<file path="config.mk">
export PLATFORM = asap7
export DESIGN_NAME = uart_transmitter
export DESIGN_NICKNAME = d
export VERILOG_FILES = /design/src/rtl/uart_transmitter.sv
export SDC_FILE = /design/constraint.sdc
export NUM_CORES = 1
export LEC_CHECK = 0
export ABC_AREA = 1
export BUFFER_PORTS_ARGS = -buffer_cell BUFx2_ASAP7_75t_R
export CAP_MARGIN = 0
export CORE_UTILIZATION = 53
export CORNER = TC
export CTS_CLUSTER_DIAMETER = 10
export CTS_CLUSTER_SIZE = 8
export DETAILED_ROUTE_END_ITERATION = 6
export GPL_TIMING_DRIVEN = 1
export PLACE_DENSITY = 0.87
export SYNTH_ARGS = -nofsm -noshare
export SYNTH_HDL_FRONTEND = slang
export SYNTH_SLANG_ARGS = --single-unit
</file>
<file path="constraint.sdc">
# times in ps, capacitances in fF
create_clock -name clk -period 260 [get_ports clk]
set_clock_uncertainty 15 [all_clocks]
set_input_delay 52 -clock clk [delete_from_list [all_inputs] [get_ports clk]]
set_output_delay 52 -clock clk [all_outputs]
set_load 2 [all_outputs]
</file>
<file path="src/rtl/uart_transmitter.sv">
// 8N1 UART transmitter: sends a latched 32-bit word as four byte frames, LSB byte first,
// pulsing dataOver after the last stop bit so the data memory can advance its read pointer.
module uart_transmitter #(
    parameter int unsigned CLKS_PER_BIT = 868
) (
    input  logic        clk,
    input  logic        rst,
    input  logic        TxD_start,
    input  logic [31:0] dataIn,
    output logic        dataOver,
    output logic        dataOut
);

    localparam int unsigned CntW = (CLKS_PER_BIT > 1) ? $clog2(CLKS_PER_BIT) : 1;
    localparam logic [CntW-1:0] BaudMax = CntW'(CLKS_PER_BIT - 1);

    localparam logic [2:0] StIdle  = 3'd0;
    localparam logic [2:0] StStart = 3'd1;
    localparam logic [2:0] StData  = 3'd2;
    localparam logic [2:0] StStop  = 3'd3;
    localparam logic [2:0] StDone  = 3'd4;

    logic [2:0]      state_q, state_d;
    logic [CntW-1:0] baud_q, baud_d;
    logic [2:0]      bit_q, bit_d;
    logic [1:0]      byte_q, byte_d;
    logic [31:0]     word_q, word_d;
    logic            tx_q, tx_d;
    logic            over_q, over_d;
    logic            baud_done;

    assign baud_done = (baud_q == BaudMax);

    // The line value for the next cycle is decided here, so dataOut is a pure register output.
    always_comb begin
        state_d = state_q;
        baud_d  = baud_q;
        bit_d   = bit_q;
        byte_d  = byte_q;
        word_d  = word_q;
        tx_d    = tx_q;
        over_d  = 1'b0;
        case (state_q)
            StIdle: begin
                tx_d   = 1'b1;
                baud_d = '0;
                if (TxD_start) begin
                    word_d  = dataIn;
                    byte_d  = 2'd0;
                    bit_d   = 3'd0;
                    state_d = StStart;
                    tx_d    = 1'b0;
                end
            end
            StStart: begin
                if (baud_done) begin
                    baud_d  = '0;
                    bit_d   = 3'd0;
                    state_d = StData;
                    tx_d    = word_q[{byte_q, 3'd0}];
                end else begin
                    baud_d = baud_q + 1'b1;
                end
            end
            StData: begin
                if (baud_done) begin
                    baud_d = '0;
                    if (bit_q == 3'd7) begin
                        state_d = StStop;
                        tx_d    = 1'b1;
                    end else begin
                        bit_d = bit_q + 3'd1;
                        tx_d  = word_q[{byte_q, bit_q + 3'd1}];
                    end
                end else begin
                    baud_d = baud_q + 1'b1;
                end
            end
            StStop: begin
                if (baud_done) begin
                    baud_d = '0;
                    if (byte_q == 2'd3) begin
                        state_d = StDone;
                        tx_d    = 1'b1;
                        over_d  = 1'b1;
                    end else begin
                        byte_d  = byte_q + 2'd1;
                        state_d = StStart;
                        tx_d    = 1'b0;
                    end
                end else begin
                    baud_d = baud_q + 1'b1;
                end
            end
            StDone: begin
                state_d = StIdle;
                tx_d    = 1'b1;
            end
            default: begin
                state_d = StIdle;
                tx_d    = 1'b1;
            end
        endcase
    end

    always_ff @(posedge clk or negedge rst) begin
        if (!rst) begin
            state_q <= StIdle;
            baud_q  <= '0;
            bit_q   <= 3'd0;
            byte_q  <= 2'd0;
            word_q  <= 32'd0;
            tx_q    <= 1'b1;
            over_q  <= 1'b0;
        end else begin
            state_q <= state_d;
            baud_q  <= baud_d;
            bit_q   <= bit_d;
            byte_q  <= byte_d;
            word_q  <= word_d;
            tx_q    <= tx_d;
            over_q  <= over_d;
        end
    end

    assign dataOut  = tx_q;
    assign dataOver = over_q;

endmodule

</file>
Word level (Yosys, flattened, before mapping). Cells that the tools add are included. W data, S select, Z words.

Bits in latches: 0. RAM bits: 0. Register bits after elaboration: 52. Output and inout port bits: 2. Logic and storage cells: 66. Memories kept: 0. Input bits: 35. ROM bits: 0.

Shifts and indexed selects: 0. Reduce and logical (&&, ||, !) cells: 10. Div/mod/pow operators: 0. Bitwise gates (word level): 0. $add $sub $neg: 3. Equal/unequal tests: 13. $mul: 0. Magnitude comparators: 2. Multiplexer cells: 31.

Operator list (number): $mux W3 (10); $pmux W10 S2 (1); $ne A2 B2 Y1 const B (7); $lt A5 B6 Y1 const B (2); $pmux W3 S4 (1); $add A10 B1 Y10 const B (1); $eq A10 B10 Y1 const B (1); $mux W1 (10); $mux W10 (1); $reduce_and A5 Y1 (2); $pmux W3 S3 (1); $eq A3 B2 Y1 const B (2); $mux W2 (3); $bmux W1 S5 (1); $pmux W1 S4 (1); $pmux W2 S2 (1); $reduce_and A4 Y1 (1); $reduce_bool A2 Y1 (2); $add A3 B1 Y3 const B (1); $eq A3 B1 Y1 const B (1); $eq A3 B3 Y1 const B (1); $logic_not A3 Y1 (1); $reduce_and A3 Y1 (1); $reduce_bool A3 Y1 (1); 5 further kinds (5).

Longest topological paths before layout. Gate-level depths: netlist of run 1.

Depth in word-level cells: 6. Mapped depth: 11. Depth with buffers taken out: 10.

Worst setup path after synthesis of run 1. Ideal clock, no wire load.

Kind: reg2reg. Start: register baud_q[0]. End: register baud_q[9]. Buffers on the path: 0. Setup slack: -33.9 ps. Arrival: 250.6 ps. Period minus slack after synthesis: 293.9 ps. Setup time: 28.3 ps. Stages on the path, launching flop included: 11. Required time: 216.7 ps. Cell sequence: DFFASRHQNx1 > OR2x2 > NOR2x1 > INVx1 > NOR3x1 > INVx1 > NAND2x1 > INVx1 > NAND2x1 > OR3x1 > OAI21x1.

Word-level cells in the longest chain between the ends: 3. Elaborated cells on any way between the ends: 4. Classes of those cells: add/sub (1); eq/ne (1); mux (2).

RTL lines: from (decl) (RTL line 24) `logic [CntW-1:0] baud_q, baud_d;`; from (signal assigned) (RTL line 117) `baud_q <= baud_d;`; $add A10 B1 Y10 / $eq A10 B10 Y1 (equally long branches); $mux W10 * (RTL line 56, 66, 80); $pmux W10 S2 * (RTL line 43) `case (state_q)`.

Mark *: on every way between the ends. The rest lies on a longest branch, timed or not. A chain may end at the register's enable or synchronous reset.

Final worst setup path of run 1.
Start: register bit_q[1]. End: register tx_q, in the netlist dataOut.

Word-level cells in the longest chain between the ends: 6. Elaborated cells on any way between the ends: 7. Classes of those cells: add/sub (1); eq/ne (1); mux (5).

RTL lines: from (decl) (RTL line 25) `logic [2:0] bit_q, bit_d;`; from (signal assigned) (RTL line 118) `bit_q <= bit_d;`; $add A3 B1 Y3 (RTL line 73) `tx_d = word_q[{byte_q, bit_q + 3'd1}];`; $bmux W1 S5 (RTL line 73); $mux W1 (not written as such) (RTL line 73); $mux W1 * (RTL line 68) `if (bit_q == 3'd7) begin`; $mux W1 * (RTL line 66) `if (baud_done) begin`; $pmux W1 S4 * (RTL line 43); to (signal assigned) (RTL line 121) `tx_q <= tx_d;`; to (decl) (RTL line 28) `logic tx_q, tx_d;`.

Mark *: on every way between the ends. The rest lies on a longest branch, timed or not. The select of a mux whose other input is x is not followed.

==> results of run 1 <==
## sequential cells by signal (all words and copies together), names as in the netlist
register  count
word_q       32
bit_q         3
state_q       3
dataOut       1
dataOver      1
baud_q       10
byte_q        2
## what timing repair did
| item | in CTS | in global routing |
|---|---|---|
| setup buffers | 7 | 3 |
| pin swaps | 5 | 7 |
| resized for setup | 1 | 3 |
| setup endpoints to repair | 11 | 35 |
| hold buffers | 31 | 11 |
| hold endpoints to repair | 36 | 18 |
## cell type report
class                           count  area share
Sequential cell                    52       0.340
Timing Repair Buffer              134       0.189
Clock buffer                        5     0.00629
Clock inverter                      3     0.00579
Tap cell                           66      0.0332
Inverter                           45      0.0360
Tie cell                           52      0.0393
Multi-Input combinational cell    203       0.350
## through the flow
| stage | instance area [sq um] | setup slack [ps] | std cells |
|---|---|---|---|
| after floorplan | 45.5 | -30.9 | 364 |
| after global placement | 53.1 | -14.5 | 500 |
| after detailed placement | 53.1 | -18.9 | 500 |
| after CTS | 56.8 | -27.7 | 546 |
| after global routing | 57.9 | -37.0 | 560 |
| final | 57.9 | -30.7 | 560 |
## per-layer routing
layer / global-route usage / share of wire / vias to the layer above
M4: 0.0248 / 0.10 / 23
M2: 0.207 / 0.36 / 1825
M5: 0.0209 / 0.026 / 0
M6: 0 / 0 / 0
M1: - / - / 1338
M7: 0 / 0 / -
M3: 0.179 / 0.51 / 224
## how the worst min path moves through the flow
stage / start / to / cells past startpoint
floorplan: rst / dataOut / 0
global placement: rst / dataOver / 1
detailed placement: rst / dataOver / 1
CTS: dataIn[22] / word_q[22] / 3
global route: dataIn[30] / word_q[30] / 3
finish: dataIn[3] / word_q[3] / 3
## critical path, delay by kind of cell (launching register included)
kind / cells / cell delay, ps
AND/OR/NAND/NOR: 1 / 14
XOR/XNOR: 1 / 46
flip-flops: 1 / 81
buffers and inverters: 1 / 29
AO/OA/AOI/OAI: 6 / 87
## Yosys cell counts
library cell / count / area share
BUFx4f: 1 / 0.0027
DFFASRHQNx1: 52 / 0.46
TIEHIx1: 1 / 0.0010
AOI21x1: 16 / 0.043
AO21x2: 1 / 0.0024
AOI22x1: 2 / 0.0068
BUFx6f: 1 / 0.0034
AND2x2: 8 / 0.016
AO32x1: 6 / 0.016
INVx1: 42 / 0.043
XNOR2x2: 1 / 0.0037
OR2x2: 1 / 0.0020
NOR3x1: 1 / 0.0037
OA21x2: 21 / 0.050
AO21x1: 26 / 0.053
BUFx12f: 1 / 0.0061
XOR2x2: 1 / 0.0037
AND4x1: 2 / 0.0048
BUFx3: 1 / 0.0020
NAND2x1: 50 / 0.10
OAI21x1: 11 / 0.030
OR3x1: 6 / 0.012
INVx2: 2 / 0.0027
BUFx2: 8 / 0.014
OR4x1: 3 / 0.0071
NOR2x2: 2 / 0.0068
OAI22x1: 6 / 0.020
OA22x2: 1 / 0.0034
NOR2x1: 16 / 0.033
AND3x1: 22 / 0.045
INVx3: 1 / 0.0017
## power by group
part | switching (mW) | internal (mW)
Clock | 0.0840 | 0.0283
Combinational | 0.0166 | 0.0161
Sequential | 0 | 0.157
Total | 0.101 | 0.201
## logic make-up (layout without fill, tap and decap cells)
group,Yosys count,count (layout)
other,1,52
DFF,52,52
buffers and inverters,57,187
and+or+nand+nor,111,111
AOI/OAI and AO/OA,90,90
xor gates and xnor gates,2,2
## layout by cell type, fill, tap and decap left out, types with 2 or more instances in the layout
| cell | count |
|---|---|
| AOI22x1 | 2 |
| AOI21x1 | 16 |
| INVx6 | 2 |
| BUFx3 | 50 |
| NAND2x2 | 3 |
| NAND2x1 | 47 |
| AND4x1 | 2 |
| AO32x1 | 6 |
| INVx2 | 6 |
| AO21x1 | 26 |
| NOR2x1 | 15 |
| AND2x2 | 7 |
| TIEHIx1 | 52 |
| OR4x1 | 3 |
| DFFASRHQNx1 | 52 |
| NOR2x2 | 3 |
| OAI22x1 | 6 |
| OR3x1 | 6 |
| OA21x2 | 21 |
| BUFx6f | 6 |
| BUFx2 | 83 |
| INVx1 | 38 |
| AND3x1 | 21 |
| OAI21x1 | 11 |
==> flow_summary.ini, run 1 <==
[clock_network]
cts.clk_slew.worst_paths_ps = 57
cts_sinks = 52
cts_tree = built
htree_levels = 2
clock_latency_ps = 64
cts_buffers = 5
clk_path_buf_depth = 2
root_buffer = BUFx2

[setup_path]
reg2reg_depth = 9
max_stage_delay_ps = 81
crit_fanout = 5
startpoint_type = flip-flop
crit_start = bit_q[1]
criticalPathCategory = flip-flop to flip-flop
reg2reg_slack_ps = -31
r2r_start = bit_q[1]
cp_data_arrival_time_ps = 318
reg2reg_to = dataOut
cp_cell_sequence = BUFx3, XNOR2x2, AOI21x1, OAI21x1, AOI21x1, NOR2x1, OAI21x1, OAI21x1, AOI21x1
cpMaxStageDelayCell = DFFASRHQNx1
crit_end = dataOut
cp-end-kind = flip-flop
required_ps = 287

[detailed_routing]
wl_per_cell_microns = 1.52
viasPerCell = 6.09
wl_microns = 851
wl_m4_microns = 88
first_pass_iters = 3
wl_m3_microns = 432
vias = 3410
drc = 0
m2_length_microns = 308
ant_nets = 0
drt_iter0_drc = 60

[floorplanning]
start_util = 0.538
row_count = 33
io_pins = 37
die_w_microns = 11.0
core-area_sq_um = 79.9
dieArea_sq_um = 121
dieHeight_microns = 11.0

[final_layout]
area_growth_pct = 34.8
multi_input_area_sq_um = 20.3
regArea_sq_um = 19.7
diodes = 0
final_nets = 528
nFillCells = 370
drive_gt1_frac = 0.385
post-route-util = 0.725

[run_status]
status = finished, violations left
violations = setup timing

[sta]
finalSetupTns_ps = -154
worst_slew_pin_slew_ps = 62.0
setup_viol = 11
fin_crit_sh = 1.12
grt_setup_unrepaired = true
slew_headroom = 0.806
period_needed_ps = 291
drv_slew = 0
max_freq_mhz = 3440
finalHoldViolCount = 0
setup_slack_ps = -30.7
whs_ps = 1.13

[power]
fin_total_pwr_mw = 0.302
ir_worst_vdd_uv = 2820
power.density_nw_per_um2 = 5220
power_leakage_nw = 56.3

[place]
gp_congestion = 0.562
io_buffer_count = 36
hpwl_microns = 638

[logic_synthesis]
synthAdderAreaFrac = 0
synth_compound_area_frac = 0.225
syn_area_sq_um = 43.0
yosys.cell_types.count = 31
yosysWarnings = 1
synth_comb_area_leader = simple AND/OR/NAND/NOR gates
synth_area_per_cell_sq_um = 0.137
synthXorXnorAreaFrac = 0.00747
synth_seq_area_share = 0.459
synth-simple-area-share = 0.232
syn_inst = 313
ys_ff_latch = 52

[job]
maxCapViolCount = 0

[min_path]
hp-class = input port to flip-flop

[grt]
grt_pass1_wl_microns = 1420
grt_usage = 0.0884
grt_pass1_vias = 3182
grt_start_max_net_pins = 32
overflow = 0
Note: power is estimated with default switching activity, not from simulation.
==> run 2: changes to the inputs <==
--- a/config.mk
+++ b/config.mk
@@ -6,15 +6,15 @@
 export NUM_CORES = 1
 export LEC_CHECK = 0
 export ABC_AREA = 1
-export BUFFER_PORTS_ARGS = -buffer_cell BUFx2_ASAP7_75t_R
 export CAP_MARGIN = 0
-export CORE_UTILIZATION = 53
+export CORE_UTILIZATION = 65
 export CORNER = TC
 export CTS_CLUSTER_DIAMETER = 10
 export CTS_CLUSTER_SIZE = 8
 export DETAILED_ROUTE_END_ITERATION = 6
+export DONT_BUFFER_PORTS = 1
 export GPL_TIMING_DRIVEN = 1
-export PLACE_DENSITY = 0.87
+export PLACE_DENSITY = 0.93
 export SYNTH_ARGS = -nofsm -noshare
 export SYNTH_HDL_FRONTEND = slang
 export SYNTH_SLANG_ARGS = --single-unit
==> constraint.sdc (replaced) <==
# times in ps, capacitances in fF
create_clock -name clk -period 350 [get_ports clk]
set_clock_uncertainty 15 [all_clocks]
set_input_delay 70 -clock clk [delete_from_list [all_inputs] [get_ports clk]]
set_output_delay 70 -clock clk [all_outputs]
set_load 2 [all_outputs]
==> flow_summary.ini, run 2 (synthesis results as in run 1) <==
[run_status]
status = finished clean

[power]
power.density_nw_per_um2 = 4400
p_int_mw = 0.153
p_sw_frac = 0.281
ir_worst_vdd_uv = 2020
sequentialPowerShare = 0.549
comb_power_share = 0.050
power_leakage_nw = 40.7
switching_power_mw = 0.0597
clockPowerShare = 0.401
fin_total_pwr_mw = 0.213

[setup_path]
reg2reg_depth = 10
cp-end-kind = flip-flop
reg2reg_to = baud_q[9]
path_buf_inv = 3
cp_data_arrival_time_ps = 337
max_stage_delay_ps = 78
path_depth = 10
cpMaxStageDelayCell = DFFASRHQNx1
cpMostUsedCell = INVx1
crit_fanout = 4
reg2reg_slack_ps = 39
criticalPathCategory = flip-flop to flip-flop
crit_start = baud_q[0]
crit_end = baud_q[9]
startpoint_type = flip-flop
r2r_start = baud_q[0]
required_ps = 376
critical_path.top_delay_family = simple AND/OR/NAND/NOR gates
cp_cell_sequence = OR2x2, NOR2x1, INVx1, NOR3x1, INVx1, NAND2x1, INVx1, NAND2x1, OR3x1, OAI21x1

[clock_network]
cts_buffers = 5
postCtsSetupBuffers = 0
clk_path_buf_depth = 2
cts_tree = built
cts_sinks = 52
htree_levels = 2
root_buffer = BUFx2
clock_latency_ps = 59
cts.clk_slew.worst_paths_ps = 42

[floorplanning]
die_w_microns = 10.1
dieHeight_microns = 10.1
row_count = 29
start_util = 0.677
dieArea_sq_um = 103
io_pins = 37
core-area_sq_um = 63.4

[sta]
whs_ps = 5.02
period_needed_ps = 311
slew_headroom = 0.328
setup_viol = 0
worst_slew_pin_slew_ps = 215
fin_crit_sh = 0.888
grt_setup_unrepaired = false
drv_slew = 0
max_freq_mhz = 3220
finalHoldViolCount = 0
finalSetupTns_ps = 0

[grt]
grt_usage = 0.0963
grt_start_max_net_pins = 53
grt_pass1_wl_microns = 1250
overflow = 0
grt_pass1_vias = 2716

[final_layout]
area_growth_pct = 12.5
diodes = 0
regArea_sq_um = 19.7
multi_input_area_sq_um = 20.0
largest_reg_flops = 32
final_nets = 419
reg_top3 = word_q: 32 flops, baud_q: 10 flops
top_register = word_q
drive_gt1_frac = 0.185
nFillCells = 313
layout_common_cells = DFFASRHQNx1 (52), TIEHIx1 (52), NAND2x1 (50)

[detailed_routing]
wl_per_cell_microns = 1.72
highest_layer = M5
first_pass_iters = 4
vias = 2985
m2_length_microns = 273
wl_m4_microns = 90
ant_nets = 0
wl_m3_microns = 363
drc = 0
wl_microns = 759
viasPerCell = 6.75
drt_iter0_drc = 69

[place]
io_buffer_count = 0
gp_congestion = 0.618
hpwl_microns = 569

[min_path]
hp-class = input port to flip-flop

[job]
maxCapViolCount = 0
==> run 2: power groups by stage <==
stage / Clock [mW] / Sequential, mW / Combinational, mW
after floorplan: 0 / 0.122 / 0.00506
after global placement: 0 / 0.121 / 0.00400
after detailed placement: 0 / 0.121 / 0.00400
after CTS: 0.0854 / 0.117 / 0.0105
after global routing: 0.0900 / 0.117 / 0.0115
final: 0.0854 / 0.117 / 0.0107
==> run 2: layout make-up <==
type                       count  area share
tie                           52      0.0471
timing repair buffer          25      0.0401
clock buffer                   7      0.0148
sequential                    52       0.408
tap                           58      0.0350
multi-input combinational    203       0.413
inverter                      45      0.0419
==> run 2: worst min path at each step <==
stage / start / end / slack [ps] / cells past startpoint
2_1_floorplan: rst / dataOut / 28 / 0
3_3_place_gp: rst / word_q[3] / 35 / 0
3_5_place_dp: rst / word_q[2] / 35 / 0
4_1_cts: dataIn[8] / word_q[8] / 4 / 2
5_1_grt: dataIn[28] / word_q[28] / 1 / 2
6_report: dataIn[22] / word_q[22] / 5 / 2
==> run 2: repair_timing <==
action	4_1_cts	5_1_grt
hold buffers	17	0
hold endpoints to repair	68	0
gates resized for setup	0	0
==> run 2: metal layers <==
metal,global-route usage,vias up
M2,0.224,1618
M6,0,0
M3,0.185,224
M5,0.0313,0
M7,0,-
M4,0.0337,24
M1,-,1119
==> run 2: per-stage QoR <==
step                instances  setup slack [ps]  instance area [sq um]   util
floorplan                 364              56.1                   45.2      -
global placement          418              40.9                   46.4  0.731
detailed placement        418              41.0                   46.4  0.731
CTS                       442              40.6                   48.3  0.762
global route              442              28.4                   48.3  0.762
finish                    442              39.1                   48.3  0.762
==> run 3: changes to the inputs <==
--- a/config.mk
+++ b/config.mk
@@ -7,14 +7,14 @@
 export LEC_CHECK = 0
 export ABC_AREA = 1
 export CAP_MARGIN = 0
-export CORE_UTILIZATION = 65
+export CORE_UTILIZATION = 63
 export CORNER = TC
 export CTS_CLUSTER_DIAMETER = 10
 export CTS_CLUSTER_SIZE = 8
 export DETAILED_ROUTE_END_ITERATION = 6
 export DONT_BUFFER_PORTS = 1
 export GPL_TIMING_DRIVEN = 1
-export PLACE_DENSITY = 0.93
+export PLACE_DENSITY = 0.87
 export SYNTH_ARGS = -nofsm -noshare
 export SYNTH_HDL_FRONTEND = slang
 export SYNTH_SLANG_ARGS = --single-unit
==> constraint.sdc (replaced) <==
# times in ps, capacitances in fF
create_clock -name clk -period 320 [get_ports clk]
set_clock_uncertainty 15 [all_clocks]
set_input_delay 64 -clock clk [delete_from_list [all_inputs] [get_ports clk]]
set_output_delay 64 -clock clk [all_outputs]
set_load 2 [all_outputs]
==> flow_summary.ini, run 3 (synthesis results as in run 1) <==
[grt]
grt_pass1_vias = 2835
m3_usage = 0.192
busiest_layer = M2
overflow = 0
grt_pass1_wl_microns = 1330
grtUsagem4 = 0.0243
grt_start_max_net_pins = 53
grt_use_m2 = 0.243
grt_usage = 0.101

[final_layout]
reg_top3 = word_q: 32 flops, baud_q: 10 flops
largest_reg_flops = 32
final_nets = 446
top_register = word_q
layout_common_cells = DFFASRHQNx1 (52), TIEHIx1 (52), NAND2x1 (50)
final_cells = 472
area_growth_pct = 17.8
post-route-util = 0.761
nFillCells = 317
diodes = 0
drive_gt1_frac = 0.240
multi_input_area_sq_um = 20.0
regArea_sq_um = 19.7

[setup_path]
cpMostUsedCell = INVx1
crit_fanout = 4
cpMaxStageDelayCell = DFFASRHQNx1
cp_data_arrival_time_ps = 338
cp_cell_sequence = OR2x2, NOR2x1, INVx1, NOR3x1, INVx1, AO21x2, INVx1, AND2x2, AO21x1
criticalPathCategory = flip-flop to flip-flop
cp-end-kind = flip-flop
max_stage_delay_ps = 82
critical_path.top_delay_family = simple AND/OR/NAND/NOR gates
required_ps = 350
startpoint_type = flip-flop
path_buf_inv = 3

[job]
maxCapViolCount = 0

[sta]
finalSetupTns_ps = 0
setup_slack_ps = 12.5
worst_slew_pin_slew_ps = 220
max_freq_mhz = 3250
period_needed_ps = 307
setup_viol = 0
grt_setup_unrepaired = false
slew_headroom = 0.311
fin_crit_sh = 0.961
drv_slew = 0
finalHoldViolCount = 0

[power]
ir_worst_vdd_uv = 1790
fin_total_pwr_mw = 0.243
power.density_nw_per_um2 = 4800
power_leakage_nw = 43.8

[floorplanning]
io_pins = 37
dieHeight_microns = 10.3
die_w_microns = 10.3
row_count = 30
dieArea_sq_um = 105
start_util = 0.646
core-area_sq_um = 66.5

[place]
pre_cts_ws_ps = 15.5
hpwl_microns = 587
dp.cells = 423
gp_congestion = 0.560
io_buffer_count = 0

[detailed_routing]
drc = 0
wl_m3_microns = 432
vias = 3113
wl_m4_microns = 100
ant_nets = 0
viasPerCell = 6.60
wl_microns = 851
wl_per_cell_microns = 1.80
m2_length_microns = 280
first_pass_iters = 4
drt_iter0_drc = 92

[clock_network]
cts_tree = built
cts_sinks = 52
cts.clk_slew.worst_paths_ps = 47
root_buffer = BUFx2
clock_latency_ps = 57
cts_buffers = 5
htree_levels = 2
cts_resized = 0
clk_path_buf_depth = 2

[run_status]
status = finished clean

[min_path]
hp-class = input port to flip-flop
-- run 3: cell count changes in the layout (fill, tap and decap cells not counted), sizes merged --
cell  change
INV       +1
BUF      +27
-- run 3: worst reg2reg max path, delay by kind of cell, from the launching register on --
kind,cells,stage delay (ps)
DFF,1,82
and+or+nand+nor,4,89
buffers and inverters,3,55
AOI/OAI and AO/OA,2,56
-- run 3: repair_timing --
item                                    4_1_cts  5_1_grt
setup buffers                                 0        1
endpoints found under the setup margin        0        1
hold endpoints to repair                     83        7
hold buffers                                 34        6
-- run 3: per-layer routing --
layer / vias up / share of wire
M6: 0 / 0
M3: 255 / 0.51
M1: 1174 / -
M7: - / 0
M4: 37 / 0.12
M2: 1647 / 0.33
M5: 0 / 0.043
-- run 3: metrics by stage --
step                      area [sq um]  hold WS [ps]
after global placement            46.8          28.8
after global routing              50.6         0.314
after detailed placement          46.8          28.7
after CTS                         50.0        0.0583
final                             50.6          4.03
after floorplan                   45.2          22.3
-- run 3: final timing paths --
check,start,end,slack (ps),cells after the start
setup / recovery,baud_q[0],state_q[0],13,9
hold / removal,dataIn[31],word_q[31],4,2
setup reg to reg,baud_q[0],state_q[0],13,9
hold reg to reg,bit_q[2],bit_q[2],50,1
max in group asynchronous,rst,dataOut,177,1
min in group asynchronous,rst,word_q[20],30,1
-- run 3: where the power goes --
part | internal [mW] | switching [mW]
combinational | 0.00595 | 0.0109
clock | 0.0383 | 0.0600
sequential | 0.128 | 0
total | 0.172 | 0.0710
-- run 3: area by class of cell --
class                           count  area share
Clock buffer                        7      0.0141
Timing Repair Buffer               52      0.0807
Multi-Input combinational cell    203       0.395
Tie cell                           52      0.0449
Tap cell                           60      0.0346
Sequential cell                    52       0.390
Inverter                           45      0.0400
Clock inverter                      1     0.00144
